<file path="config.mk">
export PLATFORM = ihp-sg13g2
export DESIGN_NAME = down_counter_timer_flat
export DESIGN_NICKNAME = d
export VERILOG_FILES = /design/src/rtl/down_counter_pkg.sv /design/src/rtl/down_counter_timer_if.sv /design/src/rtl/down_counter_prescaler.sv /design/src/rtl/down_counter_timer.sv /design/src/flat_wrapper.sv
export SDC_FILE = /design/constraint.sdc
export NUM_CORES = 1
export LEC_CHECK = 0
export BUFFER_PORTS_ARGS = -buffer_cell sg13g2_buf_2
export CAP_MARGIN = 10
export CORE_AREA = 20 20 83 86
export DETAILED_ROUTE_END_ITERATION = 7
export DIE_AREA = 0 0 103 106
export PLACE_DENSITY = 0.49
export SYNTH_ARGS = -nofsm -noshare
export SYNTH_HDL_FRONTEND = slang
export SYNTH_HIERARCHICAL = 1
export SYNTH_SLANG_ARGS = --single-unit
</file>
<file path="constraint.sdc">
create_clock -name clock -period 1.9 [get_ports clock]
set_input_delay 0.38 -clock clock [delete_from_list [all_inputs] [get_ports clock]]
set_output_delay 0.38 -clock clock [all_outputs]
set_load 0.1 [all_outputs]
</file>
<file path="src/rtl/down_counter_pkg.sv">
// Shared definitions for the down counter/timer: FSM state encoding and reload mode constants.
package down_counter_pkg;

  typedef enum logic [1:0] {
    ST_IDLE    = 2'd0,
    ST_RUN     = 2'd1,
    ST_EXPIRED = 2'd2
  } state_e;

  localparam logic MODE_ONESHOT = 1'b0;
  localparam logic MODE_AUTO    = 1'b1;

endpackage

</file>
<file path="src/rtl/down_counter_timer_if.sv">
// Control/status bundle of the down counter/timer; master drives controls, slave is the counter.
interface down_counter_timer_if #(
    parameter int unsigned WIDTH = 4
);

    logic             load;
    logic [WIDTH-1:0] load_value;
    logic             restart;
    logic             enable;
    logic             auto_reload;
    logic [WIDTH-1:0] count;
    logic             zero;
    logic             tc_pulse;
    logic             busy;

    modport master (
        output load, load_value, restart, enable, auto_reload,
        input  count, zero, tc_pulse, busy
    );

    modport slave (
        input  load, load_value, restart, enable, auto_reload,
        output count, zero, tc_pulse, busy
    );

endinterface

</file>
<file path="src/rtl/down_counter_prescaler.sv">
// Enable-tick prescaler: emits one count step every PRESCALE enabled cycles while running.
module down_counter_prescaler #(
    parameter int unsigned PRESCALE = 4
) (
    input  logic clock,
    input  logic clear_n,
    input  logic clr,
    input  logic run,
    input  logic enable,
    output logic step
);

    localparam int unsigned PW = (PRESCALE > 1) ? $clog2(PRESCALE) : 1;
    localparam logic [PW-1:0] LAST = PW'(PRESCALE - 1);

    logic [PW-1:0] pre_q;

    assign step = run && enable && (pre_q == LAST);

    always_ff @(posedge clock or negedge clear_n) begin
        if (!clear_n) begin
            pre_q <= '0;
        end else if (clr) begin
            pre_q <= '0;
        end else if (run && enable) begin
            pre_q <= (pre_q == LAST) ? '0 : pre_q + 1'b1;
        end
    end

endmodule

</file>
<file path="src/rtl/down_counter_timer.sv">
// Loadable down counter/timer with terminal-count pulse and one-shot/auto-reload modes.
// Define DOWN_COUNTER_PRESCALE_EN to divide enable by PRESCALE before each count step.
module down_counter_timer
    import down_counter_pkg::*;
#(
    parameter int unsigned WIDTH    = 4,
    parameter int unsigned PRESCALE = 4
) (
    input logic                 clock,
    input logic                 clear_n,
    down_counter_timer_if.slave bus
);

    localparam logic [WIDTH-1:0] ONE = WIDTH'(1);

    state_e           state_q;
    logic [WIDTH-1:0] count_q;
    logic [WIDTH-1:0] reload_q;
    logic             tc_pulse_q;
    logic             step;

`ifdef DOWN_COUNTER_PRESCALE_EN
    down_counter_prescaler #(
        .PRESCALE (PRESCALE)
    ) u_prescaler (
        .clock   (clock),
        .clear_n (clear_n),
        .clr     (bus.load | bus.restart),
        .run     (state_q == ST_RUN),
        .enable  (bus.enable),
        .step    (step)
    );
`else
    // PRESCALE only matters with the prescaler built in; keep it referenced.
    logic unused_prescale;
    assign unused_prescale = ^PRESCALE;
    assign step = bus.enable;
`endif

    always_ff @(posedge clock or negedge clear_n) begin
        if (!clear_n) begin
            state_q    <= ST_IDLE;
            count_q    <= '0;
            reload_q   <= '0;
            tc_pulse_q <= 1'b0;
        end else begin
            tc_pulse_q <= 1'b0;
            if (bus.load) begin
                reload_q <= bus.load_value;
                count_q  <= bus.load_value;
                state_q  <= (bus.load_value != '0) ? ST_RUN : ST_IDLE;
            end else if (bus.restart) begin
                count_q <= reload_q;
                state_q <= (reload_q != '0) ? ST_RUN : ST_IDLE;
            end else if (state_q == ST_RUN && step) begin
                if (count_q > ONE) begin
                    count_q <= count_q - ONE;
                end else begin
                    // Terminal step: pulse coincides with the reload or the drop to zero.
                    tc_pulse_q <= 1'b1;
                    if (bus.auto_reload == MODE_AUTO) begin
                        count_q <= reload_q;
                    end else begin
                        count_q <= '0;
                        state_q <= ST_EXPIRED;
                    end
                end
            end
        end
    end

    assign bus.count    = count_q;
    assign bus.zero     = (count_q == '0);
    assign bus.tc_pulse = tc_pulse_q;
    assign bus.busy     = (state_q == ST_RUN);

endmodule

</file>
<file path="src/flat_wrapper.sv">
// flat-port wrapper written by rule: the top's interface ports become plain ports
module down_counter_timer_flat import down_counter_pkg::*;
#(
    parameter int unsigned WIDTH    = 4,
    parameter int unsigned PRESCALE = 4
)
  (clock, clear_n, bus_load, bus_load_value, bus_restart, bus_enable, bus_auto_reload, bus_count, bus_zero, bus_tc_pulse, bus_busy);
  down_counter_timer_if #(.WIDTH(WIDTH)) bus_i ();
  input logic clock;
  input logic clear_n;
  input wire logic [$bits(bus_i.load)-1:0] bus_load;
  input wire logic [$bits(bus_i.load_value)-1:0] bus_load_value;
  input wire logic [$bits(bus_i.restart)-1:0] bus_restart;
  input wire logic [$bits(bus_i.enable)-1:0] bus_enable;
  input wire logic [$bits(bus_i.auto_reload)-1:0] bus_auto_reload;
  output wire logic [$bits(bus_i.count)-1:0] bus_count;
  output wire logic [$bits(bus_i.zero)-1:0] bus_zero;
  output wire logic [$bits(bus_i.tc_pulse)-1:0] bus_tc_pulse;
  output wire logic [$bits(bus_i.busy)-1:0] bus_busy;
  assign bus_i.load = bus_load;
  assign bus_i.load_value = bus_load_value;
  assign bus_i.restart = bus_restart;
  assign bus_i.enable = bus_enable;
  assign bus_i.auto_reload = bus_auto_reload;
  assign bus_count = bus_i.count;
  assign bus_zero = bus_i.zero;
  assign bus_tc_pulse = bus_i.tc_pulse;
  assign bus_busy = bus_i.busy;
  down_counter_timer #(.WIDTH(WIDTH), .PRESCALE(PRESCALE)) u_core (.clock(clock), .clear_n(clear_n), .bus(bus_i));
endmodule
</file>
After elaboration in Yosys (flattened, before gate mapping)
Index checks and enable logic that the tools add are counted.

word-level totals
  output and inout port bits = 7
  bits in registers = 11

operators by class
  magnitude comparators = 1
  multiplexer cells = 16
  add/sub/neg operators = 1
  reduce and logical (&&, ||, !) cells = 6
  equality and inequality tests = 3

operator list
  kind                                                           count
  2-to-1 mux 4 bit                                               5
  2-to-1 mux 2 bit                                               5
  nonzero test 4 bit                                             2
  2-to-1 mux 1 bit                                               6
  != test 3 bit, second input constant                           2
  greater-than comparator 4 x 1 -> 1 bit, second input constant  1
  logical NOT 4 bit                                              1
  subtractor 4 x 1 -> 4 bit, second input constant               1
  AND reduction 3 bit                                            1
  nonzero test 3 bit                                             1
  equality test 2 x 1 -> 1 bit, second input constant            1
  logical AND 1 bit                                              1

Longest topological paths before layout
Gate-level depths: netlist of the first run.

  depth after elaboration = 5
  depth in mapped cells = 5

Worst setup path after synthesis of the first run
OpenSTA, ideal clock, no wires.

  kind = register to output
  start point = register u_core.count_q[1] (netlist: u_core/bus.count[1])
  end point = output port bus_zero
  slack = 0.230 ns
  path buffers = 0
  arrival = 1.290 ns
  stages on the path, launching flop included = 3
  cell sequence = dfrbpq_1 -> nor2_1 -> nor2b_1

on the way
  word-level cells in the longest chain between the ends = 1

ends and longest elaborated chain
  what                    line                      RTL
  from (decl)             down_counter_timer.sv:17  logic [WIDTH-1:0] count_q;
  from (signal assigned)  down_counter_timer.sv:50  count_q <= bus.load_value;
  from (signal assigned)  down_counter_timer.sv:53  count_q <= reload_q;
  from (signal assigned)  down_counter_timer.sv:57  count_q <= count_q - ONE;
  logical NOT 4 bit       down_counter_timer.sv:73  assign bus.zero = (count_q == '0);
  to (decl)               flat_wrapper.sv:17        output wire logic [$bits(bus_i.zero)-1:0] bus_zero;

No other way between the ends.

Final worst setup path of the first run
Ends and elaborated chain as after synthesis.

==> results of run 1 <==
-- flip-flops by register name, summed over array words and instances (netlist names) --
| signal | count |
|---|---|
| u_core/state_q | 2 |
| u_core/bus.count | 4 |
| u_core/reload_q | 4 |
| u_core/bus.tc_pulse | 1 |
-- kinds of logic (layout without fill, tap and decap cells) --
family / count (synthesis) / in the layout / synth area share
and+or+nand+nor: 28 / 28 / 0.272
AOI/OAI and AO/OA: 16 / 16 / 0.155
DFF: 11 / 11 / 0.505
muxes: 3 / 3 / 0.0510
buffers and inverters: 3 / 25 / 0.0170
-- worst max path at each step --
| stage | startpoint | end | slack [ns] | cells past startpoint |
|---|---|---|---|---|
| 4_1_cts | u_core/bus.count[1] | bus_zero | 0.57 | 3 |
| 3_3_place_gp | bus_enable | u_core/state_q[0] | 0.80 | 5 |
| 3_5_place_dp | bus_enable | u_core/bus.count[3] | 0.79 | 5 |
| 6_report | u_core/bus.count[1] | bus_zero | 0.60 | 3 |
| 2_1_floorplan | u_core/bus.count[1] | bus_zero | 0.23 | 2 |
| 5_1_grt | u_core/bus.count[1] | bus_zero | 0.49 | 3 |
-- critical path: stages (launching register included) --
cell and delay, ns:
dfrbpq_1 0.25, nor2_1 0.14, nor2b_1 0.13, buf_2 0.22
-- per-layer routing --
layer	global-route usage	routed length, µm
Metal3	0.0474	1030
Metal4	0	16
Metal5	0	0
Metal2	0.0786	1110
-- stage by stage --
stage	worst slack, ns	hold slack, ns	utilization	total power [µW]	instances
after floorplan	0.230	0.283	-	454	61
after global placement	0.799	0.311	0.325	495	79
after detailed placement	0.787	0.300	0.325	491	79
after CTS	0.574	0.322	0.334	575	83
after global routing	0.487	0.354	0.334	593	83
final	0.596	0.320	0.334	571	83
-- power breakdown --
| group | switching (µW) | internal, µW |
|---|---|---|
| registers | 15.7 | 333 |
| clock network | 52.0 | 33.2 |
| logic | 94.2 | 42.3 |
-- Yosys cell counts --
library cell / n / area share
a22oi_1: 2 / 0.020
a21o_1: 3 / 0.036
nand3b_1: 2 / 0.024
nor2b_1: 5 / 0.043
a221oi_1: 1 / 0.014
mux2_1: 3 / 0.051
nand2b_1: 1 / 0.0085
nand2_1: 3 / 0.020
nor2_2: 1 / 0.010
a21oi_1: 5 / 0.043
o21ai_1: 5 / 0.043
nand3_1: 2 / 0.017
inv_1: 2 / 0.010
nor2_1: 3 / 0.020
nor3_2: 1 / 0.015
and4_1: 1 / 0.014
dfrbpq_1: 11 / 0.51
nor4_1: 1 / 0.010
or4_1: 2 / 0.027
nor4_2: 1 / 0.020
and2_1: 2 / 0.017
buf_1: 1 / 0.0068
or2_1: 3 / 0.026
-- layout make-up --
class                           instances  area [µm²]  area share
Clock inverter                          1        5.44     0.00432
Clock buffer                            3        27.2      0.0216
Multi-Input combinational cell         47         510       0.405
Timing Repair Buffer                   19         167       0.133
Sequential cell                        11         539       0.428
Inverter                                2        10.9     0.00865
==> impl_metrics.yaml, run 1 <==
timing:
  drv_fanout: 0
  fmax_mhz: 767
  drv_slew: 0
  final.period_utilization: 0.686
  tightestPinTransition_ns: 0.216
  slew_headroom: 0.914
  finalHoldViolCount: 0
  tns_ns: 0
  clock_skew_ns: 0.00407
  setup_violations: 0
  min_period_ns: 1.30
  rsz0062_at_grt: "no"
critical_path:
  arrival_ns: 0.92
  r2r_slack_ns: 0.93
  cp_max_fo: 7
  rr_endpoint: "u_core/bus.count[2]"
  crit_type: "flop to output pin"
  critPathLaunchType: "flop"
  rr_startpoint: "u_core/bus.count[1]"
  endpoint_kind: "output pin"
  required_ns: 1.52
  rr_worst_depth: 4
clocking:
  clk_latency_ns: 0.17
  cts_sinks: 11
  clkTransAtPathRegs_ns: 0.07
  cts.path.max_buffers: 2
  numCtsBuffers: 3
  cts_tree: "done"
  hold_buffers: 0
  cts_setup_buffers: 0
  cts_resized: 0
  cts_root_buf: "buf_2"
  htree_levels: 1
power_and_ir_drop:
  power.leakage_uw: 0.161
  pwr_density_cell_nw_per_um2: 453
  ir_worst_vdd_v: 0.00269
placement:
  numPortBuffers: 16
  dpl_cell_area_um2: 1230
  place_hpwl_mm: 1.71
  place_congestion: 0.503
synthesis:
  synth_area_per_cell_um2: 17.5
  yosysWarningCount: 4
  synth_seq_cells: 11
  synth_nets: 71
  synth_area_um2: 1070
  synthCells: 61
  synth.distinct_cells: 23
  synth.yosys.seq_area_share: 0.505
grt:
  grt_use_total: 0.0303
  grt_pass1_wl_mm: 3.54
  grt_max_degree: 9
  antenna_found_initial: 0
  grt_pass1_vias: 563
  overflow: 0
worst_hold_path:
  hold_path_class: "flop to flop"
  worstHoldStart: "u_core/state_q[0]"
  hold_end: "u_core/state_q[0]"
  whs_path_depth: 2
route:
  viasPerCell: 6.41
  routed_wl_mm: 2.16
  wl_per_cell_um: 26.0
  drcViolationCount: 0
  antenna_left: 0
  drt_iter0_markers: 49
  first_pass_iters: 4
  vias: 532
final_layout:
  finish.instance_area_um2: 1260
  final_common_cell: "buf_2"
  nFillCells: 260
  diodes: 0
  layout.nets: 94
  drive_gt1_frac: 0.265
  area_growth_pct: 18.0
  final_cell_mix: "buf_2, dfrbpq_1, nor2b_1, o21ai_1, a21oi_1"
outcome:
  status: "finished, final reports clean"
die:
  fp-row-count: 16
  core-area_um2: 3770
  die_h_um: 106
  dieArea_um2: 10900
  fp.dieW_um: 103
  pin_count: 17
  start_util: 0.283
  taps: 0
job:
  max_cap_violations: 0
(Power assumes the default switching activity.)
==> run 2, diff against run 1 <==
--- a/config.mk
+++ b/config.mk
@@ -5,12 +5,13 @@
 export SDC_FILE = /design/constraint.sdc
 export NUM_CORES = 1
 export LEC_CHECK = 0
+export ABC_AREA = 1
 export BUFFER_PORTS_ARGS = -buffer_cell sg13g2_buf_2
 export CAP_MARGIN = 10
 export CORE_AREA = 20 20 83 86
 export DETAILED_ROUTE_END_ITERATION = 7
 export DIE_AREA = 0 0 103 106
-export PLACE_DENSITY = 0.49
+export PLACE_DENSITY = 0.52
 export SYNTH_ARGS = -nofsm -noshare
 export SYNTH_HDL_FRONTEND = slang
 export SYNTH_HIERARCHICAL = 1
==> constraint.sdc (replaced) <==
create_clock -name clock -period 1.2 [get_ports clock]
set_input_delay 0.24 -clock clock [delete_from_list [all_inputs] [get_ports clock]]
set_output_delay 0.24 -clock clock [all_outputs]
set_load 0.1 [all_outputs]
==> run 2 against run 1 <==
Design area is 6.8% higher. Count of clock-buffer cells in the layout stayed put. Utilization is 2.3 points higher. Synthesized area is 11% higher. Power is 61% higher. Combinational power is 70% higher. Worst hold slack worse by 0.050 ns. First-iteration DRC count is 78% lower. Sequential power is 59% higher. Sequential share of layout area is 2.3 points lower. Worst setup slack worse by 0.49 ns. Die area stayed put. Critical endpoint unchanged. Largest power group unchanged.
==> impl_metrics.yaml, run 2 <==
critical_path:
  rr_startpoint: "u_core/state_q[0]"
  required_ns: 0.96
  path_delay_family: "buffers and inverters"
  critPathMaxStageDelay_ns: 0.22
  endpoint_kind: "output pin"
  crit_start: "u_core/bus.count[2]"
  arrival_ns: 0.85
  critPathBufInv: 2
  cp_max_fo: 5
  rr_worst_depth: 8
  crit_type: "flop to output pin"
  worstPathCellList: "nor3_2, inv_2, nor2_2, buf_4"
  cpMaxStageDelayCell: "dfrbpq_2"
  path_depth: 4
  critPathLaunchType: "flop"
grt:
  grt_use_total: 0.0309
  antenna_found_initial: 0
  grt_pass1_wl_mm: 3.68
  grt_pass1_vias: 637
  grt_max_degree: 7
  overflow: 0
die:
  start_util: 0.313
  fp.dieW_um: 103
  core-area_um2: 3770
  dieArea_um2: 10900
  pin_count: 17
  taps: 0
  fp-row-count: 16
  die_h_um: 106
synthesis:
  yosysTopAreaCell: "dfrbpq_1"
  synth_area_leaders: "dfrbpq_1, nand2_1, nor2_1"
  synth_area_per_cell_um2: 13.9
  synth_nets: 95
  synth_seq_cells: 11
  synth.yosys.seq_area_share: 0.456
  synth_area_um2: 1180
  synth_top_cell_area_share: 0.456
  synthFlopType: "dfrbpq_1"
  synth_commonest_cells: "nand2_1, nor2_1, dfrbpq_1, inv_1, a21oi_1"
  synth.distinct_cells: 18
  yosysWarningCount: 4
  synthCells: 85
  synth_most_common_cell: "nand2_1"
final_layout:
  fin_cells: 106
  drive_gt1_frac: 0.292
  area_growth_pct: 13.8
  layout.nets: 117
  nFillCells: 270
  finish.instance_area_um2: 1340
  final_cell_mix: "buf_2, nand2_1, nor2_1"
  diodes: 0
clocking:
  cts_sinks: 11
  cts_tree: "done"
  htree_levels: 1
  hold_buffers: 0
  cts.path.max_buffers: 2
  cts_setup_buffers: 0
  cts_resized: 0
  clkTransAtPathRegs_ns: 0.07
  numCtsBuffers: 3
  clk_latency_ns: 0.16
  cts_root_buf: "buf_2"
route:
  route.metal4.wl_um: 4
  vias: 566
  routed-wl-metal3_mm: 1.17
  wl_per_cell_um: 21.3
  viasPerCell: 5.34
  drt_iter0_markers: 11
  antenna_left: 0
  drcViolationCount: 0
  metal2Wirelength_mm: 1.08
  first_pass_iters: 4
  routed_wl_mm: 2.26
power_and_ir_drop:
  p_int_uw: 646
  power_uw: 919
  clockPowerShare: 0.145
  power.leakage_uw: 0.153
  p_comb_frac: 0.252
  p_sw_uw: 273
  ir_worst_vdd_v: 0.00448
  p_sw_frac: 0.297
  seq_power_share: 0.603
  pwr_density_cell_nw_per_um2: 683
timing:
  slew_headroom: 0.913
  drv_fanout: 0
  min_period_ns: 1.09
  final.period_utilization: 0.907
  rsz0062_at_grt: "no"
  hold_slack_ns: 0.270
  finalHoldViolCount: 0
  drv_slew: 0
  tns_ns: 0
  clock_skew_ns: 0.00155
  fmax_mhz: 918
  setup_violations: 0
  tightestPinTransition_ns: 0.218
placement:
  dpl_cell_area_um2: 1300
  place_congestion: 0.503
  place_inst: 102
  place_hpwl_mm: 1.92
  numPortBuffers: 16
worst_hold_path:
  hold_path_class: "input pin to flop"
  worstHoldStart: "bus_load_value[1]"
  whs_path_depth: 3
job:
  max_cap_violations: 0
outcome:
  status: "finished, final reports clean"
## run 2: cell types whose count changed in the layout (fill, tap and decap cells not counted), sizes merged, moves of 2 or more
cell / before / now
inv: 3 / 14
mux2: 3 / 0
nor4: 2 / 0
nor3: 1 / 5
or2: 3 / 0
nand3: 2 / 4
or4: 2 / 0
a22oi: 2 / 0
and2: 2 / 0
nor2: 4 / 17
nor2b: 5 / 1
a21o: 3 / 0
nand2: 3 / 19
## run 2: cell type report
class / instances / area, µm² / share of cell area
Clock inverter: 1 / 5.44 / 0.00405
Timing Repair Buffer: 18 / 165 / 0.123
Sequential cell: 11 / 544 / 0.405
Multi-Input combinational cell: 60 / 523 / 0.389
Clock buffer: 3 / 27.2 / 0.0202
Inverter: 13 / 79.8 / 0.0594
## run 2: routing by layer
| metal | part of all wire | global-route usage | vias to the layer above |
|---|---|---|---|
| Metal4 | 0.0018 | 0 | 0 |
| Metal1 | - | - | 315 |
| Metal2 | 0.48 | 0.0685 | 249 |
| Metal3 | 0.52 | 0.0566 | 2 |
| Metal5 | 0 | 0 | - |
## run 2: worst min-delay path: stages
cell and delay [ns]:
buf_2 0.06, nand2_1 0.06, o21ai_1 0.04
## run 2: final timing paths
check	endpoint	slack, ns
min in group asynchronous	u_core/bus.count[3]	0.30
setup reg to reg	u_core/bus.count[0]	0.40
max in group asynchronous	u_core/reload_q[0]	0.64
setup / recovery	bus_zero	0.11
hold reg to reg	u_core/state_q[0]	0.31
hold / removal	u_core/reload_q[1]	0.27
## run 2: cells by family after synthesis
group                  Yosys count  synth area share
XOR/XNOR                         2            0.0246
buffers and inverters           14             0.104
AO/OA/AOI/OAI                   10            0.0768
AND/OR/NAND/NOR                 48             0.338
flip-flops                      11             0.456
## run 2: per-stage QoR
step	utilization	setup slack, ns
after floorplan	-	0.0554
after global placement	0.346	0.236
after detailed placement	0.346	0.223
after CTS	0.354	0.0190
after global routing	0.356	0.0403
final	0.356	0.111
## run 2: power by group through the flow
stage | Combinational, µW | Sequential, µW | Clock, µW
after floorplan | 109 | 631 | 0
after global placement | 232 | 562 | 0
after detailed placement | 232 | 563 | 0
after CTS | 232 | 555 | 136
after global routing | 251 | 557 | 150
final | 231 | 554 | 133
==> run 3, diff against run 2 <==
--- a/config.mk
+++ b/config.mk
@@ -9,6 +9,7 @@
 export BUFFER_PORTS_ARGS = -buffer_cell sg13g2_buf_2
 export CAP_MARGIN = 10
 export CORE_AREA = 20 20 83 86
+export CTS_BUF_LIST = sg13g2_buf_4
 export DETAILED_ROUTE_END_ITERATION = 7
 export DIE_AREA = 0 0 103 106
 export PLACE_DENSITY = 0.52
==> run 3 against run 2 <==
Critical path depth is the same. First-iteration DRC count grew 120%. Maximum frequency shrank 2.7%. Worst hold slack gained 0.0016 ns. Largest cell class unchanged. Power grew 5.0%. Global-route usage grew 0.087 points. Clock skew shrank 0.0013 ns.
==> impl_metrics.yaml, run 3 (same netlist as run 2, synthesis figures left out) <==
grt:
  overflow: 0
  grt_use_total: 0.0318
  grt_pass1_wl_mm: 3.74
  antenna_found_initial: 0
  grt_pass1_vias: 642
  grt_max_degree: 7
placement:
  dpl_cell_area_um2: 1300
  numPortBuffers: 16
  place_congestion: 0.503
  place_hpwl_mm: 1.92
route:
  drcViolationCount: 0
  antenna_left: 0
  routed_wl_mm: 2.29
  viasPerCell: 5.50
  wl_per_cell_um: 21.6
  vias: 583
  drt_iter0_markers: 24
  first_pass_iters: 4
job:
  max_cap_violations: 0
clocking:
  htree_levels: 1
  cts_root_buf: "buf_4"
  numCtsBuffers: 3
  clk_latency_ns: 0.17
  cts_tree: "done"
  clkTransAtPathRegs_ns: 0.04
  hold_buffers: 0
  cts_sinks: 11
  cts.path.max_buffers: 2
final_layout:
  diodes: 0
  area_growth_pct: 15.1
  layout.nets: 117
  final_core_util: 0.360
  finish.instance_area_um2: 1360
  drive_gt1_frac: 0.283
  final_cell_mix: "nand2_1, buf_2, nor2_1"
  final_common_cell: "nand2_1"
  nFillCells: 268
die:
  core-area_um2: 3770
  start_util: 0.313
  fp.dieW_um: 103
  fp-row-count: 16
  pin_count: 17
  die_h_um: 106
  dieArea_um2: 10900
  taps: 0
timing:
  min_period_ns: 1.12
  setup_violations: 0
  tns_ns: 0
  rsz0062_at_grt: "no"
  final.period_utilization: 0.933
  drv_fanout: 0
  drv_slew: 0
  finalHoldViolCount: 0
  clock_skew_ns: 0.000230
  slew_headroom: 0.913
  tightestPinTransition_ns: 0.218
  fmax_mhz: 893
critical_path:
  rr_startpoint: "u_core/bus.count[2]"
  endpoint_kind: "output pin"
  rr_endpoint: "u_core/bus.count[0]"
  critPathLaunchType: "flop"
  rr_worst_depth: 6
  cp_max_fo: 5
  required_ns: 0.96
  r2r_slack_ns: 0.38
  crit_type: "flop to output pin"
  arrival_ns: 0.88
worst_hold_path:
  hold_end: "u_core/reload_q[1]"
  worstHoldStart: "bus_load_value[1]"
  hold_path_class: "input pin to flop"
  whs_path_depth: 3
power_and_ir_drop:
  power_uw: 964
  ir_worst_vdd_v: 0.00361
  power.leakage_uw: 0.153
  pwr_density_cell_nw_per_um2: 710
outcome:
  status: "finished, final reports clean"
[run 3: final cells by class]
cell class / count / area (µm²) / area share
Timing Repair Buffer: 18 / 165 / 0.121
Multi-Input combinational cell: 60 / 523 / 0.385
Clock inverter: 1 / 5.44 / 0.00401
Sequential cell: 11 / 544 / 0.401
Inverter: 13 / 78.0 / 0.0574
Clock buffer: 3 / 43.5 / 0.0320
[run 3: where the power goes]
part,internal [µW],switching [µW]
registers,535,23.0
clock network,94.5,81.2
logic,61.7,169
total,691,273
[run 3: critical path, cell delays in order, from the launching register on]
cell and delay [ns]:
dfrbpq_2 0.21, nor3_2 0.16, inv_1 0.11, nor2_2 0.06, buf_4 0.17
[run 3: worst max-delay path by stage]
stage / endpoint / from
detailed placement: bus_zero / u_core/bus.count[2]
finish: bus_zero / u_core/bus.count[2]
CTS: bus_zero / u_core/bus.count[2]
global placement: bus_zero / u_core/bus.count[2]
floorplan: bus_zero / u_core/bus.count[2]
global route: bus_zero / u_core/bus.count[2]
[run 3: metal layers]
| metal | share of wire | vias up | track usage | wire length [µm] |
|---|---|---|---|---|
| Metal1 | - | 320 | - | - |
| Metal2 | 0.48 | 261 | 0.0713 | 1110 |
| Metal3 | 0.52 | 2 | 0.0576 | 1190 |
| Metal4 | 0.00044 | 0 | 0 | 1 |
| Metal5 | 0 | - | 0 | 0 |
[run 3: stage by stage]
step                setup slack (ns)  instances  hold slack (ns)
CTS                           0.0177        106            0.267
global route                 0.00621        106            0.289
finish                        0.0805        106            0.272
detailed placement             0.223        102            0.291
global placement               0.236        102            0.286
floorplan                     0.0554         85            0.270
[run 3: what timing repair did]
| item | 4_1_cts | 5_1_grt |
|---|---|---|
| setup buffers | 0 | 0 |
| gates resized for setup | 0 | 1 |
| endpoints found under the setup margin | 0 | 1 |
